### config.mk
export PLATFORM = asap7
export DESIGN_NAME = glycemic_calc_scheduler
export DESIGN_NICKNAME = d
export VERILOG_FILES = /design/src/rtl/glycemic_calc_scheduler.sv
export SDC_FILE = /design/constraint.sdc
export NUM_CORES = 1
export LEC_CHECK = 0
export BUFFER_PORTS_ARGS = -buffer_cell BUFx4_ASAP7_75t_R
export CORE_AREA = 1 1 10.2 10.4
export CORNER = TC
export DETAILED_ROUTE_END_ITERATION = 6
export DIE_AREA = 0 0 11.2 11.4
export SYNTH_ARGS = -nofsm -noshare
export SYNTH_HDL_FRONTEND = slang
export SYNTH_SLANG_ARGS = --single-unit
### constraint.sdc
# times in ps, capacitances in fF
create_clock -name clk -period 290 [get_ports clk]
set_input_delay 14.5 -clock clk [delete_from_list [all_inputs] [get_ports clk]]
set_output_delay 14.5 -clock clk [all_outputs]
set_load 1 [all_outputs]
### src/rtl/glycemic_calc_scheduler.sv
// Round-robin scheduler that time-shares one combinational glycemic-index
// calculator between N_CH patient sensor channels. A granted channel's sample
// is registered onto the calculator input and held for SETTLE cycles. The
// index is then captured and offered on a valid/ready response port, together
// with the channel number and an alarm flag.
module glycemic_calc_scheduler #(
  parameter int         N_CH     = 4,
  parameter int         SETTLE   = 2,
  parameter logic [3:0] ALARM_TH = 4'd12,
  localparam int        CH_W     = (N_CH > 1) ? $clog2(N_CH) : 1
) (
  input  logic                clk,
  input  logic                rst_n,
  input  logic [N_CH-1:0]     req,
  input  logic [8*N_CH-1:0]   sensorData,
  output logic [N_CH-1:0]     grant,
  output logic [7:0]          calcBloodSensor,
  input  logic [3:0]          calcGlycemicIndex,
  output logic                respValid,
  input  logic                respReady,
  output logic [CH_W-1:0]     respCh,
  output logic [3:0]          respIndex,
  output logic                respAlarm,
  output logic                busy
);

  localparam int CNT_W = (SETTLE > 1) ? $clog2(SETTLE) : 1;

  typedef enum logic [1:0] {
    ST_IDLE   = 2'd0,
    ST_SETTLE = 2'd1,
    ST_RESP   = 2'd2
  } state_t;

  state_t            r_state;
  logic [CNT_W-1:0]  r_cnt;
  logic [CH_W-1:0]   r_last;
  logic [N_CH-1:0]   r_grant;
  logic [7:0]        r_sample;
  logic              r_valid;
  logic [CH_W-1:0]   r_ch;
  logic [3:0]        r_index;
  logic              r_alarm;
  logic              r_busy;

  logic [CH_W-1:0]   w_idx;
  logic [CH_W-1:0]   w_sel;
  logic              w_any;
  logic [7:0]        w_data;

  // Pick the first requester above the last served channel, wrapping around;
  // scanning from the farthest offset down lets the nearest one win.
  always_comb begin
    w_idx = '0;
    w_sel = '0;
    w_any = 1'b0;
    for (int k = N_CH; k >= 1; k--) begin
      w_idx = CH_W'((int'(r_last) + k) % N_CH);
      if (req[w_idx]) begin
        w_sel = w_idx;
        w_any = 1'b1;
      end else begin
        w_sel = w_sel;
      end
    end
  end

  // Route the selected channel's sample byte toward the calculator register.
  always_comb begin
    w_data = 8'h00;
    for (int i = 0; i < N_CH; i++) begin
      if (w_sel == CH_W'(i)) begin
        w_data = sensorData[i*8 +: 8];
      end else begin
        w_data = w_data;
      end
    end
  end

  // Scheduler FSM: arbitrate in IDLE, hold the calculator input while it
  // settles, then keep the captured response until the consumer takes it.
  always_ff @(posedge clk or negedge rst_n) begin
    if (!rst_n) begin
      r_state  <= ST_IDLE;
      r_cnt    <= '0;
      r_last   <= CH_W'(N_CH - 1);
      r_grant  <= '0;
      r_sample <= 8'h00;
      r_valid  <= 1'b0;
      r_ch     <= '0;
      r_index  <= 4'd0;
      r_alarm  <= 1'b0;
      r_busy   <= 1'b0;
    end else begin
      case (r_state)
        ST_IDLE: begin
          if (w_any) begin
            r_grant  <= {{(N_CH-1){1'b0}}, 1'b1} << w_sel;
            r_sample <= w_data;
            r_ch     <= w_sel;
            r_last   <= w_sel;
            r_cnt    <= CNT_W'(SETTLE - 1);
            r_busy   <= 1'b1;
            r_state  <= ST_SETTLE;
          end else begin
            r_grant  <= '0;
            r_state  <= ST_IDLE;
          end
        end
        ST_SETTLE: begin
          r_grant <= '0;
          if (r_cnt == '0) begin
            r_index <= calcGlycemicIndex;
            r_alarm <= (calcGlycemicIndex >= ALARM_TH);
            r_valid <= 1'b1;
            r_state <= ST_RESP;
          end else begin
            r_cnt   <= r_cnt - 1'b1;
          end
        end
        ST_RESP: begin
          r_grant <= '0;
          if (respReady) begin
            r_valid <= 1'b0;
            r_busy  <= 1'b0;
            r_state <= ST_IDLE;
          end else begin
            r_state <= ST_RESP;
          end
        end
        default: begin
          r_grant <= '0;
          r_valid <= 1'b0;
          r_busy  <= 1'b0;
          r_state <= ST_IDLE;
        end
      endcase
    end
  end

  assign grant           = r_grant;
  assign calcBloodSensor = r_sample;
  assign respValid       = r_valid;
  assign respCh          = r_ch;
  assign respIndex       = r_index;
  assign respAlarm       = r_alarm;
  assign busy            = r_busy;

endmodule

Word level (Yosys, flattened, before mapping)
Cells that the tools add are included.
Word-level totals
  output and inout port bits: 21
  word-level logic and storage cells: 73
  bits in registers: 26
  input port bits: 43
Cells by class
  bitwise operators: 3
  $add $sub $neg: 5
  magnitude comparators: 5
  reduce and logical (&&, ||, !) cells: 8
  mux-type cells: 33
  eq/ne operators: 8
  shift operators: 1
Operators with widths (number)
  two-way mux 8 bit: 4
  two-way mux 1 bit: 13
  < comparator 2 x 3 -> 1 bit (second input constant): 4
  two-way mux 2 bit: 6
  binary-select mux 1 bit (select 2 bit): 4
  two-way mux 4 bit: 2
  equality test 2 bit (second input constant): 3
  != test 2 bit (second input constant): 3
  case mux 1 bit (3 select lines): 2
  case mux 2 bit (3 select lines): 1
  AND reduction 2 bit: 3
  AND reduction 3 bit: 2
  adder 2 x 1 -> 2 bit (second input constant): 2
  adder 2 bit (second input constant): 2
  equality test 2 x 1 -> 1 bit (second input constant): 2
  greater-or-equal comparator 4 bit (second input constant): 1
  zero test 2 bit: 2
  << shifter 1 x 2 -> 4 bit (first input constant): 1
  NOT 1 bit: 3
  case mux 1 bit (2 select lines): 1
  nonzero test 2 bit: 1
  subtractor 1 bit (second input constant): 1

Logic depth before layout (Yosys ltp)
Gate-level depths: netlist (run 1).
  depth in word-level cells: 12
  depth in mapped cells: 7

Least setup slack after synthesis (run 1)
OpenSTA, ideal clock, no wires.
  path kind: reg2reg
  start point: reg r_last[1]
  end point: reg r_sample[1] (netlist: calcBloodSensor[1])
  slack: 8.9 ps
  stages on the path, launching flop included: 8
  setup time: 28.6 ps
  data required time: 261.4 ps
  arrival: 252.5 ps
  cells stage by stage: DFFASRHQNx1 -> BUFx6f -> AND2x4 -> AO21x2 -> AO221x2 -> BUFx6f -> OA211x2 -> AOI211x1
Between the ends
  word-level cells in the longest chain between the ends: 12
  elaborated cells between the ends (all ways): 29
Ends and longest elaborated chain
  start, declared: line 37  | logic [CH_W-1:0] r_last;
  start signal, assigned: line 86  | r_last <= CH_W'(N_CH - 1);
  start signal, assigned: line 101  | r_last <= w_sel;
  adder 2 x 1 -> 2 bit: line 58  | w_idx = CH_W'((int'(r_last) + k) % N_CH);
  binary-select mux 1 bit (select 2 bit): line 59  | if (req[w_idx]) begin
  two-way mux 1 bit (not written as such): line 59
  two-way mux 2 bit (4 in series): line 59
  zero test 2 bit: line 72  | if (w_sel == CH_W'(i)) begin
  two-way mux 8 bit (4 in series): line 72
  end signal, assigned: line 99  | r_sample <= w_data;
  end, declared: line 39  | logic [7:0] r_sample;
Parallel ways exist; a longest one is shown, timed or not. The select of a mux whose other input is x is not followed.
A chain may end at the register's enable or synchronous reset.

Worst setup path after layout (run 1)
Same ends and word-level chain as after synthesis.

==> metrics.csv, run 1 <==
stage;metric;value;unit
route;number_of_optimization_iterations_in_the_first_detailed_route_pass;3;
timing;final_max_slew_viol_count;0;
route;via_density_per_instance;5.561;
route;total_number_of_vias;1991;
pwr;report.power.total;0.0006469;W
timing;setup_total_negative_slack;0;ps
setup_path;worst_r2r_setup_slack;12;ps
setup_path;end_kind;flip-flop;
route;avgRoutedWirePerCell;1.528;um
synth;synthesis.area;24.47;um^2
setup_path;critical_path.slowest_cell;DFFASRHQNx1_ASAP7_75t_R;
min_path;worstHoldPathType;primary input to flip-flop;
cells_and_area;layout.nets;334;
timing;setup_viol;0;
synth;synthTopCellsByCount;INVx1_ASAP7_75t_R (38), DFFASRHQNx1_ASAP7_75t_R (26), NAND2x1_ASAP7_75t_R (13), OA211x2_ASAP7_75t_R (12);
route;drt.antenna.violating_nets;0;
clock_network;cts_htree_levels;1;
synth;cell_with_the_most_instances_after_synthesis;INVx1_ASAP7_75t_R;
grt;grt_max_degree;27;
pwr;power.share.switching;38.41;%
pwr;p_leak;24.76;nW
setup_path;reg2reg_depth;7;
grt;number_of_global_route_vias_before_repair;2045;
grt;overflow;0;
pwr;power.clock.fraction;6.9;%
setup_path;cp-startpoint;r_last[1];
clock_network;tritoncts;done;
synth;synthesis.yosys.warnings;1;
setup_path;worst_ep_required_time;322;ps
synth;post_synth_num_cell_types;31;
synth;synthesis.area_per_instance;0.1390;um^2
cells_and_area;area_delta_synth_final;47.02;%
clock_network;cts.reportedPaths.clkPinSlew;45;ps
setup_path;start_kind;flip-flop;
cells_and_area;multi_input_area;11.98;um^2
cells_and_area;num_antenna_cells;0;
clock_network;number_of_buffers_created_by_cts;3;
floorplanning;design.die.area;127.7;um^2
pwr;part_of_the_total_power_dissipated_in_sequential_elements;33.2;%
setup_path;critPathMaxFanout;15;
setup_path;r2r_start;r_last[1];
grt;grt_pass1_wl;922;um
run_status;status;complete, no violations;
timing;hold_violations;0;
route;top_signal_layer_used;M5;
grt;globalRouteTotalUtil;5.492;%
timing;max_slew.worst_pin.slew;121.6;ps
placed_design;numPlacedInstances;334;
route;wirelength_m2;208;um
cells_and_area;finish.cell_count_without_fillers;358;
placed_design;gp_congestion;0.5083;
timing;min_period;277.7;ps
pwr;p_switching;0.0002485;W
timing;unrepaired_setup_endpoints_after_global_routing;false;
floorplanning;floorplan.initialDensity;29.20;%
route;detailroute.wirelength.m4;44;um
cells_and_area;drive_gt1_share;45.17;%
floorplanning;placeableCoreArea;83.78;um^2
timing;fmaxAchievable;3602;MHz
cells_and_area;area.sequential;9.856;um^2
floorplanning;design.portCount;64;
cells_and_area;finalCoreUtilization;42.93;%
timing;slew_headroom;61.98;%
route;wl_final;547;um
synth;synth_largest_type_area_fraction;40.29;%
placed_design;post-place-ws;8.655;ps
route;drcViolationCount;0;
floorplanning;fp.dieW;11.20;um
clock_network;cts.path.max_buffers;2;
synth;synthArstFlopShare;100.0;%
synth;syn_inst;176;
placed_design;placement.io_buffers;63;
timing;setup_slack;12.35;ps
route;route.m3.wl;254;um
setup_path;cpMostUsedCell;BUFx6f_ASAP7_75t_R;
min_path;worst_hold_path.num_cells;4;
synth;ffs_latches_synth;26;
timing;finClkSkew;5.008;ps
pwr;comb_power_share;59.9;%
timing;fin_crit_sh;95.74;%
synth;synth_flop_cell;DFFASRHQNx1_ASAP7_75t_R;
floorplanning;dieHeight;11.40;um
cells_and_area;final.fill_count;452;
route;first_iter_violations;51;
setup_path;worst_setup_path_endpoint;calcBloodSensor[1];
clock_network;ctsRootBufferMaster;BUFx2_ASAP7_75t_R;
flow_run;maxCapViolCount;0;
setup_path;worstSetupPathType;flip-flop to flip-flop;
setup_path;slowest_delay;78;ps
synth;synth.yosys.seq_area_share;40.29;%
pwr;p_per_area;17990;nW/um^2
clock_network;clock_latency;51;ps
setup_path;worst_ep_arrival_time;310;ps
pwr;max-vdd-ir-drop;0.003850;V
pwr;internal_power;0.0003984;W
setup_path;crit_path_cell_trace;BUFx6f > INVx2 > AO21x2 > AO221x2 > BUFx6f > OA211x2 > AOI211x1;
floorplanning;rows;34;
placed_design;detailedPlacementHpwl;445.6;um
clock_network;cts.sinks;26;
synth;synth_top_area_cell;DFFASRHQNx1_ASAP7_75t_R;
setup_path;reg2reg_end;calcBloodSensor[1];
synth;synth_top_cells_by_area;DFFASRHQNx1_ASAP7_75t_R (40%), INVx1_ASAP7_75t_R (6.8%), AOI211x1_ASAP7_75t_R (5.7%);
## layout make-up
| class | count | share of cell area, % |
|---|---|---|
| multi-input cells | 101 | 33.32 |
| flip-flops and latches | 26 | 27.40 |
| repair buffers | 94 | 25.01 |
| well taps | 68 | 5.513 |
| inverters | 39 | 4.783 |
| tie cells | 26 | 3.162 |
| clock buffers | 3 | 0.6080 |
| clock inverters | 1 | 0.2027 |
## cell families after synthesis
| logic type | Yosys count | synth area share, % |
|---|---|---|
| flops | 26 | 40.29 |
| buf+inv | 48 | 10.55 |
| compound gates | 58 | 32.96 |
| simple gates | 43 | 16.03 |
| other cells | 1 | 0.1788 |
## metrics by stage
step                      hold slack [ps]  instance area, um^2
after floorplan                    -12.17                25.56
after CTS                          0.5020                35.79
after detailed placement            29.96                34.19
after global routing               0.7990                35.97
final                               4.022                35.97
after global placement              30.03                34.19
## routing by layer
layer  global-route usage, %  vias to the layer above
M1                         -                      805
M2                     12.48                     1041
M3                     10.33                      106
M4                     1.334                       39
M5                     2.866                        0
M6                         0                        0
M7                         0                        -
## power by group through the flow
| stage | logic (W) | clock network [W] | registers, W |
|---|---|---|---|
| 6_report | 0.000387 | 0.0000447 | 0.000215 |
| 4_1_cts | 0.000385 | 0.0000476 | 0.000216 |
| 3_3_place_gp | 0.000378 | 0 | 0.000219 |
| 5_1_grt | 0.000410 | 0.0000492 | 0.000219 |
| 3_5_place_dp | 0.000380 | 0 | 0.000220 |
| 2_1_floorplan | 0.000267 | 0 | 0.000210 |
## how the worst min path moves through the flow
| stage | end | slack [ps] | from |
|---|---|---|---|
| floorplan | r_last[0] | -12 | rst_n |
| global placement | respIndex[2] | 30 | rst_n |
| detailed placement | respIndex[2] | 30 | rst_n |
| CTS | r_state[1] | 0.5 | respReady |
| global route | r_state[1] | 0.8 | respReady |
| finish | r_state[1] | 4 | respReady |
## repair_timing
action	CTS	global route
resized for setup	0	0
endpoints found under the hold margin	35	0
hold buffers	18	0
setup buffers	0	2
setup endpoints to repair	0	3
## state kept, by name (all words and copies together), names as in the netlist
signal / count
grant: 4
respCh: 2
respIndex: 4
r_last: 2
calcBloodSensor: 8
r_state: 2
respValid: 1
busy: 1
r_cnt: 1
respAlarm: 1
## worst max-delay path: cells and delay by family (launching register included)
kind	cells	cell delay (ps)
flip-flops	1	78
AO/OA/AOI/OAI	4	114
buffers and inverters	3	62
## layout by cell type (no fill, tap or decap), types with 2 or more instances in the layout
master | netlist | layout
AND3x1_ASAP7_75t_R | 6 | 6
INVx1_ASAP7_75t_R | 38 | 38
AOI221x1_ASAP7_75t_R | 4 | 4
AO21x1_ASAP7_75t_R | 9 | 9
OAI21x1_ASAP7_75t_R | 4 | 4
BUFx4_ASAP7_75t_R | 0 | 63
AO221x1_ASAP7_75t_R | 4 | 4
DFFASRHQNx1_ASAP7_75t_R | 26 | 26
AOI21x1_ASAP7_75t_R | 3 | 3
OR3x1_ASAP7_75t_R | 2 | 2
BUFx3_ASAP7_75t_R | 4 | 11
AO32x1_ASAP7_75t_R | 5 | 5
NAND2x1_ASAP7_75t_R | 13 | 13
AOI211x1_ASAP7_75t_R | 8 | 8
NOR2x1_ASAP7_75t_R | 8 | 8
BUFx2_ASAP7_75t_R | 3 | 21
TIEHIx1_ASAP7_75t_R | 1 | 26
OA211x2_ASAP7_75t_R | 12 | 12
AND2x2_ASAP7_75t_R | 9 | 9
BUFx6f_ASAP7_75t_R | 2 | 2
AO31x2_ASAP7_75t_R | 4 | 4
No activity file was read; power rests on OpenSTA's default activity.
==> run 2, diff against run 1 <==
--- a/config.mk
+++ b/config.mk
@@ -8,6 +8,7 @@
 export BUFFER_PORTS_ARGS = -buffer_cell BUFx4_ASAP7_75t_R
 export CORE_AREA = 1 1 10.2 10.4
 export CORNER = TC
+export CTS_BUF_LIST = BUFx4_ASAP7_75t_R BUFx8_ASAP7_75t_R
 export DETAILED_ROUTE_END_ITERATION = 6
 export DIE_AREA = 0 0 11.2 11.4
 export SYNTH_ARGS = -nofsm -noshare
==> metrics.csv, run 2 (synthesized netlist as in run 1, its figures left out) <==
stage;metric;value;unit
setup_path;reg2reg_depth;7;
pwr;max-vdd-ir-drop;0.003844;V
pwr;report.power.total;0.0006497;W
cells_and_area;area_delta_synth_final;46.37;%
run_status;status;complete, no violations;
placed_design;post-place-ws;8.655;ps
cells_and_area;layout.nets;331;
cells_and_area;area.sequential;9.856;um^2
setup_path;start_kind;flip-flop;
route;number_of_optimization_iterations_in_the_first_detailed_route_pass;3;
clock_network;clock_latency;54;ps
route;first_iter_violations;50;
cells_and_area;multi_input_area;11.98;um^2
route;drt.antenna.violating_nets;0;
placed_design;gp_congestion;0.5083;
setup_path;worst_ep_arrival_time;334;ps
setup_path;end_kind;flip-flop;
cells_and_area;drive_gt1_share;44.60;%
timing;slew_headroom;62.02;%
clock_network;post_cts.resized_instances;0;
grt;globalRouteTotalUtil;5.487;%
setup_path;r2r_start;r_last[1];
flow_run;maxCapViolCount;0;
floorplanning;design.portCount;64;
clock_network;number_of_buffers_created_by_cts;3;
grt;number_of_global_route_vias_before_repair;2048;
pwr;p_leak;24.62;nW
cells_and_area;num_antenna_cells;0;
clock_network;ctsRootBufferMaster;BUFx4_ASAP7_75t_R;
timing;setup_slack;8.594;ps
floorplanning;rows;34;
setup_path;worstSetupPathType;flip-flop to flip-flop;
floorplanning;floorplan.initialDensity;29.20;%
min_path;hold_start;calcGlycemicIndex[3];
timing;hold_violations;0;
clock_network;cts.path.max_buffers;2;
floorplanning;fp.dieW;11.20;um
timing;max_slew.worst_pin.slew;121.5;ps
grt;overflow;0;
floorplanning;placeableCoreArea;83.78;um^2
route;via_density_per_instance;5.535;
cells_and_area;mostFrequentLayoutCell;BUFx4_ASAP7_75t_R;
cells_and_area;final.fill_count;447;
setup_path;reg2reg_end;calcBloodSensor[2];
timing;setup_total_negative_slack;0;ps
timing;fin_crit_sh;97.04;%
cells_and_area;finalCoreUtilization;42.74;%
timing;setup_viol;0;
clock_network;post-cts-setup-buffers;0;
route;avgRoutedWirePerCell;1.538;um
setup_path;critPathMaxFanout;9;
route;wl_final;546;um
route;total_number_of_vias;1965;
floorplanning;dieHeight;11.40;um
clock_network;cts_htree_levels;1;
placed_design;detailedPlacementHpwl;445.6;um
setup_path;worst_r2r_setup_slack;9;ps
clock_network;cts.reportedPaths.clkPinSlew;28;ps
pwr;p_per_area;18140;nW/um^2
clock_network;cts.sinks;26;
timing;fmaxAchievable;3554;MHz
setup_path;worst_ep_required_time;343;ps
grt;grt_pass1_wl;920;um
floorplanning;design.die.area;127.7;um^2
timing;final_max_slew_viol_count;0;
clock_network;tritoncts;done;
timing;unrepaired_setup_endpoints_after_global_routing;false;
min_path;worst_hold_path.num_cells;3;
cells_and_area;largest_register_ffs;8;
min_path;hold-path-endpoint;respIndex[3];
timing;finClkSkew;2.989;ps
placed_design;placement.io_buffers;63;
grt;grt_max_degree;27;
cells_and_area;layout_common_cells;BUFx4_ASAP7_75t_R (66), INVx1_ASAP7_75t_R (38), DFFASRHQNx1_ASAP7_75t_R (26), TIEHIx1_ASAP7_75t_R (26), BUFx2_ASAP7_75t_R (17);
route;drcViolationCount;0;
min_path;worstHoldPathType;primary input to flip-flop;
timing;min_period;281.4;ps
[run 2: changes by cell type in the layout (fill, tap and decap cells not counted), sizes merged]
| cell | before | now |
|---|---|---|
| BUF | 97 | 94 |
[run 2: area by class of cell]
class,instances,share of cell area (%)
well taps,68,5.537
inverters,39,4.805
multi-input cells,101,33.47
tie cells,26,3.176
clock buffers,3,0.8550
flip-flops and latches,26,27.52
repair buffers,91,24.43
clock inverters,1,0.2036
[run 2: worst max path at each step]
stage | startpoint | endpoint | slack (ps) | depth (start not counted)
2_1_floorplan | r_last[1] | calcBloodSensor[1] | 9 | 7
3_3_place_gp | r_last[1] | calcBloodSensor[1] | 13 | 7
3_5_place_dp | r_last[1] | calcBloodSensor[1] | 9 | 7
4_1_cts | r_last[1] | calcBloodSensor[2] | 9 | 7
5_1_grt | r_last[1] | calcBloodSensor[1] | 0.7 | 7
6_report | r_last[1] | calcBloodSensor[2] | 9 | 7
[run 2: what timing repair did]
| action | CTS | global route |
|---|---|---|
| endpoints found under the hold margin | 35 | 0 |
| hold buffers | 17 | 0 |
| setup endpoints to repair | 0 | 0 |
[run 2: critical path, cell delays in order (launching register included)]
cell                     delay, ps
DFFASRHQNx1_ASAP7_75t_R         75
BUFx6f_ASAP7_75t_R              30
INVx2_ASAP7_75t_R               14
AO21x2_ASAP7_75t_R              27
AO221x2_ASAP7_75t_R             36
BUFx3_ASAP7_75t_R               26
AO221x1_ASAP7_75t_R             32
OA211x2_ASAP7_75t_R             37
[run 2: routing by layer]
metal | part of all wire, % | global-route usage (%) | wire [um]
M7 | 0 | 0 | 0
M3 | 46 | 10.33 | 252
M5 | 7.5 | 2.962 | 41
M6 | 0 | 0 | 0
M4 | 7.1 | 1.238 | 39
M2 | 39 | 12.45 | 213
[run 2: power breakdown]
part           internal, W  total [W]  switching [W]
Sequential        0.000177   0.000216      0.0000396
Combinational     0.000206   0.000380       0.000175
Clock            0.0000204  0.0000531      0.0000327
[run 2: through the flow]
stage	std cells	area [um^2]	hold WS, ps
global route	355	35.81	0.7769
CTS	355	35.81	0.7122
finish	355	35.81	3.204
floorplan	201	25.56	-12.17
detailed placement	334	34.19	29.96
global placement	334	34.19	30.03
==> run 3, diff against run 2 <==
--- a/config.mk
+++ b/config.mk
@@ -6,11 +6,14 @@
 export NUM_CORES = 1
 export LEC_CHECK = 0
 export BUFFER_PORTS_ARGS = -buffer_cell BUFx4_ASAP7_75t_R
+export CELL_PAD_IN_SITES_DETAIL_PLACEMENT = 1
+export CELL_PAD_IN_SITES_GLOBAL_PLACEMENT = 1
 export CORE_AREA = 1 1 10.2 10.4
 export CORNER = TC
 export CTS_BUF_LIST = BUFx4_ASAP7_75t_R BUFx8_ASAP7_75t_R
 export DETAILED_ROUTE_END_ITERATION = 6
 export DIE_AREA = 0 0 11.2 11.4
+export PLACE_DENSITY_LB_ADDON = 0.1
 export SYNTH_ARGS = -nofsm -noshare
 export SYNTH_HDL_FRONTEND = slang
 export SYNTH_SLANG_ARGS = --single-unit
==> constraint.sdc (replaced) <==
# times in ps, capacitances in fF
create_clock -name clk -period 255 [get_ports clk]
set_input_delay 12.75 -clock clk [delete_from_list [all_inputs] [get_ports clk]]
set_output_delay 12.75 -clock clk [all_outputs]
set_load 1 [all_outputs]
==> metrics.csv, run 3 (synthesized netlist as in run 1, its figures left out) <==
stage;metric;value;unit
run_status;status;complete, but fails checks;
run_status;violations;negative setup slack;
cells_and_area;finalCoreUtilization;44.78;%
grt;grt_pass1_wl;974;um
clock_network;number_of_buffers_created_by_cts;3;
timing;finClkSkew;3.850;ps
pwr;p_per_area;21180;nW/um^2
clock_network;ctsRootBufferMaster;BUFx4_ASAP7_75t_R;
setup_path;critPathMaxFanout;9;
placed_design;numPlacedInstances;347;
timing;slew_headroom;60.48;%
pwr;max-vdd-ir-drop;0.004965;V
floorplanning;rows;34;
flow_run;maxCapViolCount;0;
floorplanning;placeableCoreArea;83.78;um^2
timing;final_max_slew_viol_count;0;
setup_path;r2r_start;r_last[1];
cells_and_area;largest_register_ffs;8;
setup_path;end_kind;flip-flop;
cells_and_area;mostFrequentLayoutCell;BUFx4_ASAP7_75t_R;
route;via_density_per_instance;5.538;
min_path;hold_start;respReady;
timing;setup_slack;-8.039;ps
min_path;worstHoldPathType;primary input to flip-flop;
placed_design;placedInstanceArea;35.44;um^2
timing;fin_crit_sh;103.2;%
floorplanning;design.die.area;127.7;um^2
cells_and_area;num_antenna_cells;0;
timing;setup_viol;9;
route;first_iter_violations;67;
setup_path;start_kind;flip-flop;
min_path;hold-path-endpoint;r_state[1];
placed_design;detailedPlacementHpwl;488.6;um
timing;max_slew.worst_pin.slew;126.5;ps
clock_network;cts.reportedPaths.clkPinSlew;29;ps
timing;hold_violations;0;
setup_path;reg2reg_depth;7;
clock_network;cts_htree_levels;1;
timing;min_period;263.0;ps
clock_network;cts.sinks;26;
grt;overflow;0;
setup_path;worstSetupPathType;flip-flop to flip-flop;
grt;number_of_global_route_vias_before_repair;2076;
placed_design;gp_congestion;0.5328;
clock_network;clock_latency;55;ps
timing;fmaxAchievable;3802;MHz
grt;grt_max_degree;27;
clock_network;cts.path.max_buffers;2;
route;drt.antenna.violating_nets;0;
clock_network;tritoncts;done;
floorplanning;design.portCount;64;
setup_path;reg2reg_end;calcBloodSensor[5];
cells_and_area;drive_gt1_share;48.34;%
route;avgRoutedWirePerCell;1.641;um
cells_and_area;layout.cell_area.non_filler;37.51;um^2
setup_path;cp-startpoint;r_last[1];
pwr;report.power.total;0.0007944;W
route;wl_final;607;um
timing;unrepaired_setup_endpoints_after_global_routing;true;
cells_and_area;finish.cell_count_without_fillers;370;
placed_design;post-place-ws;-8.986;ps
cells_and_area;layout_common_cells;BUFx4_ASAP7_75t_R (66), INVx1_ASAP7_75t_R (38), DFFASRHQNx1_ASAP7_75t_R (26), TIEHIx1_ASAP7_75t_R (26), BUFx3_ASAP7_75t_R (20);
route;number_of_optimization_iterations_in_the_first_detailed_route_pass;4;
setup_path;worst_ep_required_time;308;ps
min_path;worst_hold_path.num_cells;4;
floorplanning;floorplan.initialDensity;29.20;%
placed_design;placement.io_buffers;63;
route;drcViolationCount;0;
setup_path;worst_r2r_setup_slack;-8;ps
pwr;p_leak;26.91;nW
route;total_number_of_vias;2049;
cells_and_area;layout.nets;346;
cells_and_area;area_delta_synth_final;53.34;%
grt;globalRouteTotalUtil;5.915;%
floorplanning;dieHeight;11.40;um
setup_path;worst_ep_arrival_time;316;ps
floorplanning;fp.dieW;11.20;um
## run 3: cell types whose count changed in the layout (fill, tap and decap cells not counted), sizes merged
cell,previous run,this run
BUF,94,110
INV,40,39
## run 3: worst max path at each step
stage                                     to  slack [ps]  depth (start not counted)
final                     calcBloodSensor[5]          -8                          7
after global routing      calcBloodSensor[5]         -14                          7
after CTS                 calcBloodSensor[5]          -7                          7
after detailed placement  calcBloodSensor[4]          -9                          7
after global placement    calcBloodSensor[4]          -7                          7
after floorplan           calcBloodSensor[1]         -25                          7
## run 3: where the power goes
group	total, W	leakage [nW]	switching (W)	internal [W]
clock	0.0000717	0.597	0.0000371	0.0000346
sequential	0.000243	4.55	0.0000418	0.000201
combinational	0.000480	21.8	0.000215	0.000265
## run 3: worst max-delay path, cell delays in order (launching register included)
cell and delay (ps):
DFFASRHQNx1_ASAP7_75t_R 68, BUFx6f_ASAP7_75t_R 25, NAND2x1_ASAP7_75t_R 9, AO22x2_ASAP7_75t_R 27
AO221x2_ASAP7_75t_R 41, BUFx6f_ASAP7_75t_R 23, AO221x1_ASAP7_75t_R 30, OA211x2_ASAP7_75t_R 37
## run 3: routing by layer
metal | up-vias | track usage [%] | wire length (um)
M7 | - | 0 | 0
M6 | 0 | 0 | 0
M5 | 0 | 2.516 | 35
M4 | 34 | 1.969 | 46
M3 | 110 | 11.06 | 277
M2 | 1076 | 13.54 | 247
M1 | 829 | - | -
## run 3: cell type report
class / instances / area (um^2)
Timing Repair Buffer: 106 / 10.22
Clock buffer: 4 / 0.4811
Tap cell: 68 / 1.983
Tie cell: 26 / 1.137
Multi-Input combinational cell: 101 / 12.12
Sequential cell: 26 / 9.856
Fill cell: 553 / 46.26
Inverter: 39 / 1.720
## run 3: metrics by stage
stage,TNS (ps),hold WS [ps]
after detailed placement,-67.54,27.69
after global routing,-119.4,2.296
after floorplan,-200.5,-13.92
after global placement,-49.28,28.03
after CTS,-53.97,0.6978
final,-56.52,3.920
## run 3: what timing repair did
| action | CTS | global route |
|---|---|---|
| setup buffers | 1 | 0 |
| hold endpoints to repair | 35 | 1 |
| hold buffers | 17 | 1 |
| cloned | 0 | 0 |
| resized for setup | 1 | 2 |
| setup endpoints to repair | 9 | 13 |
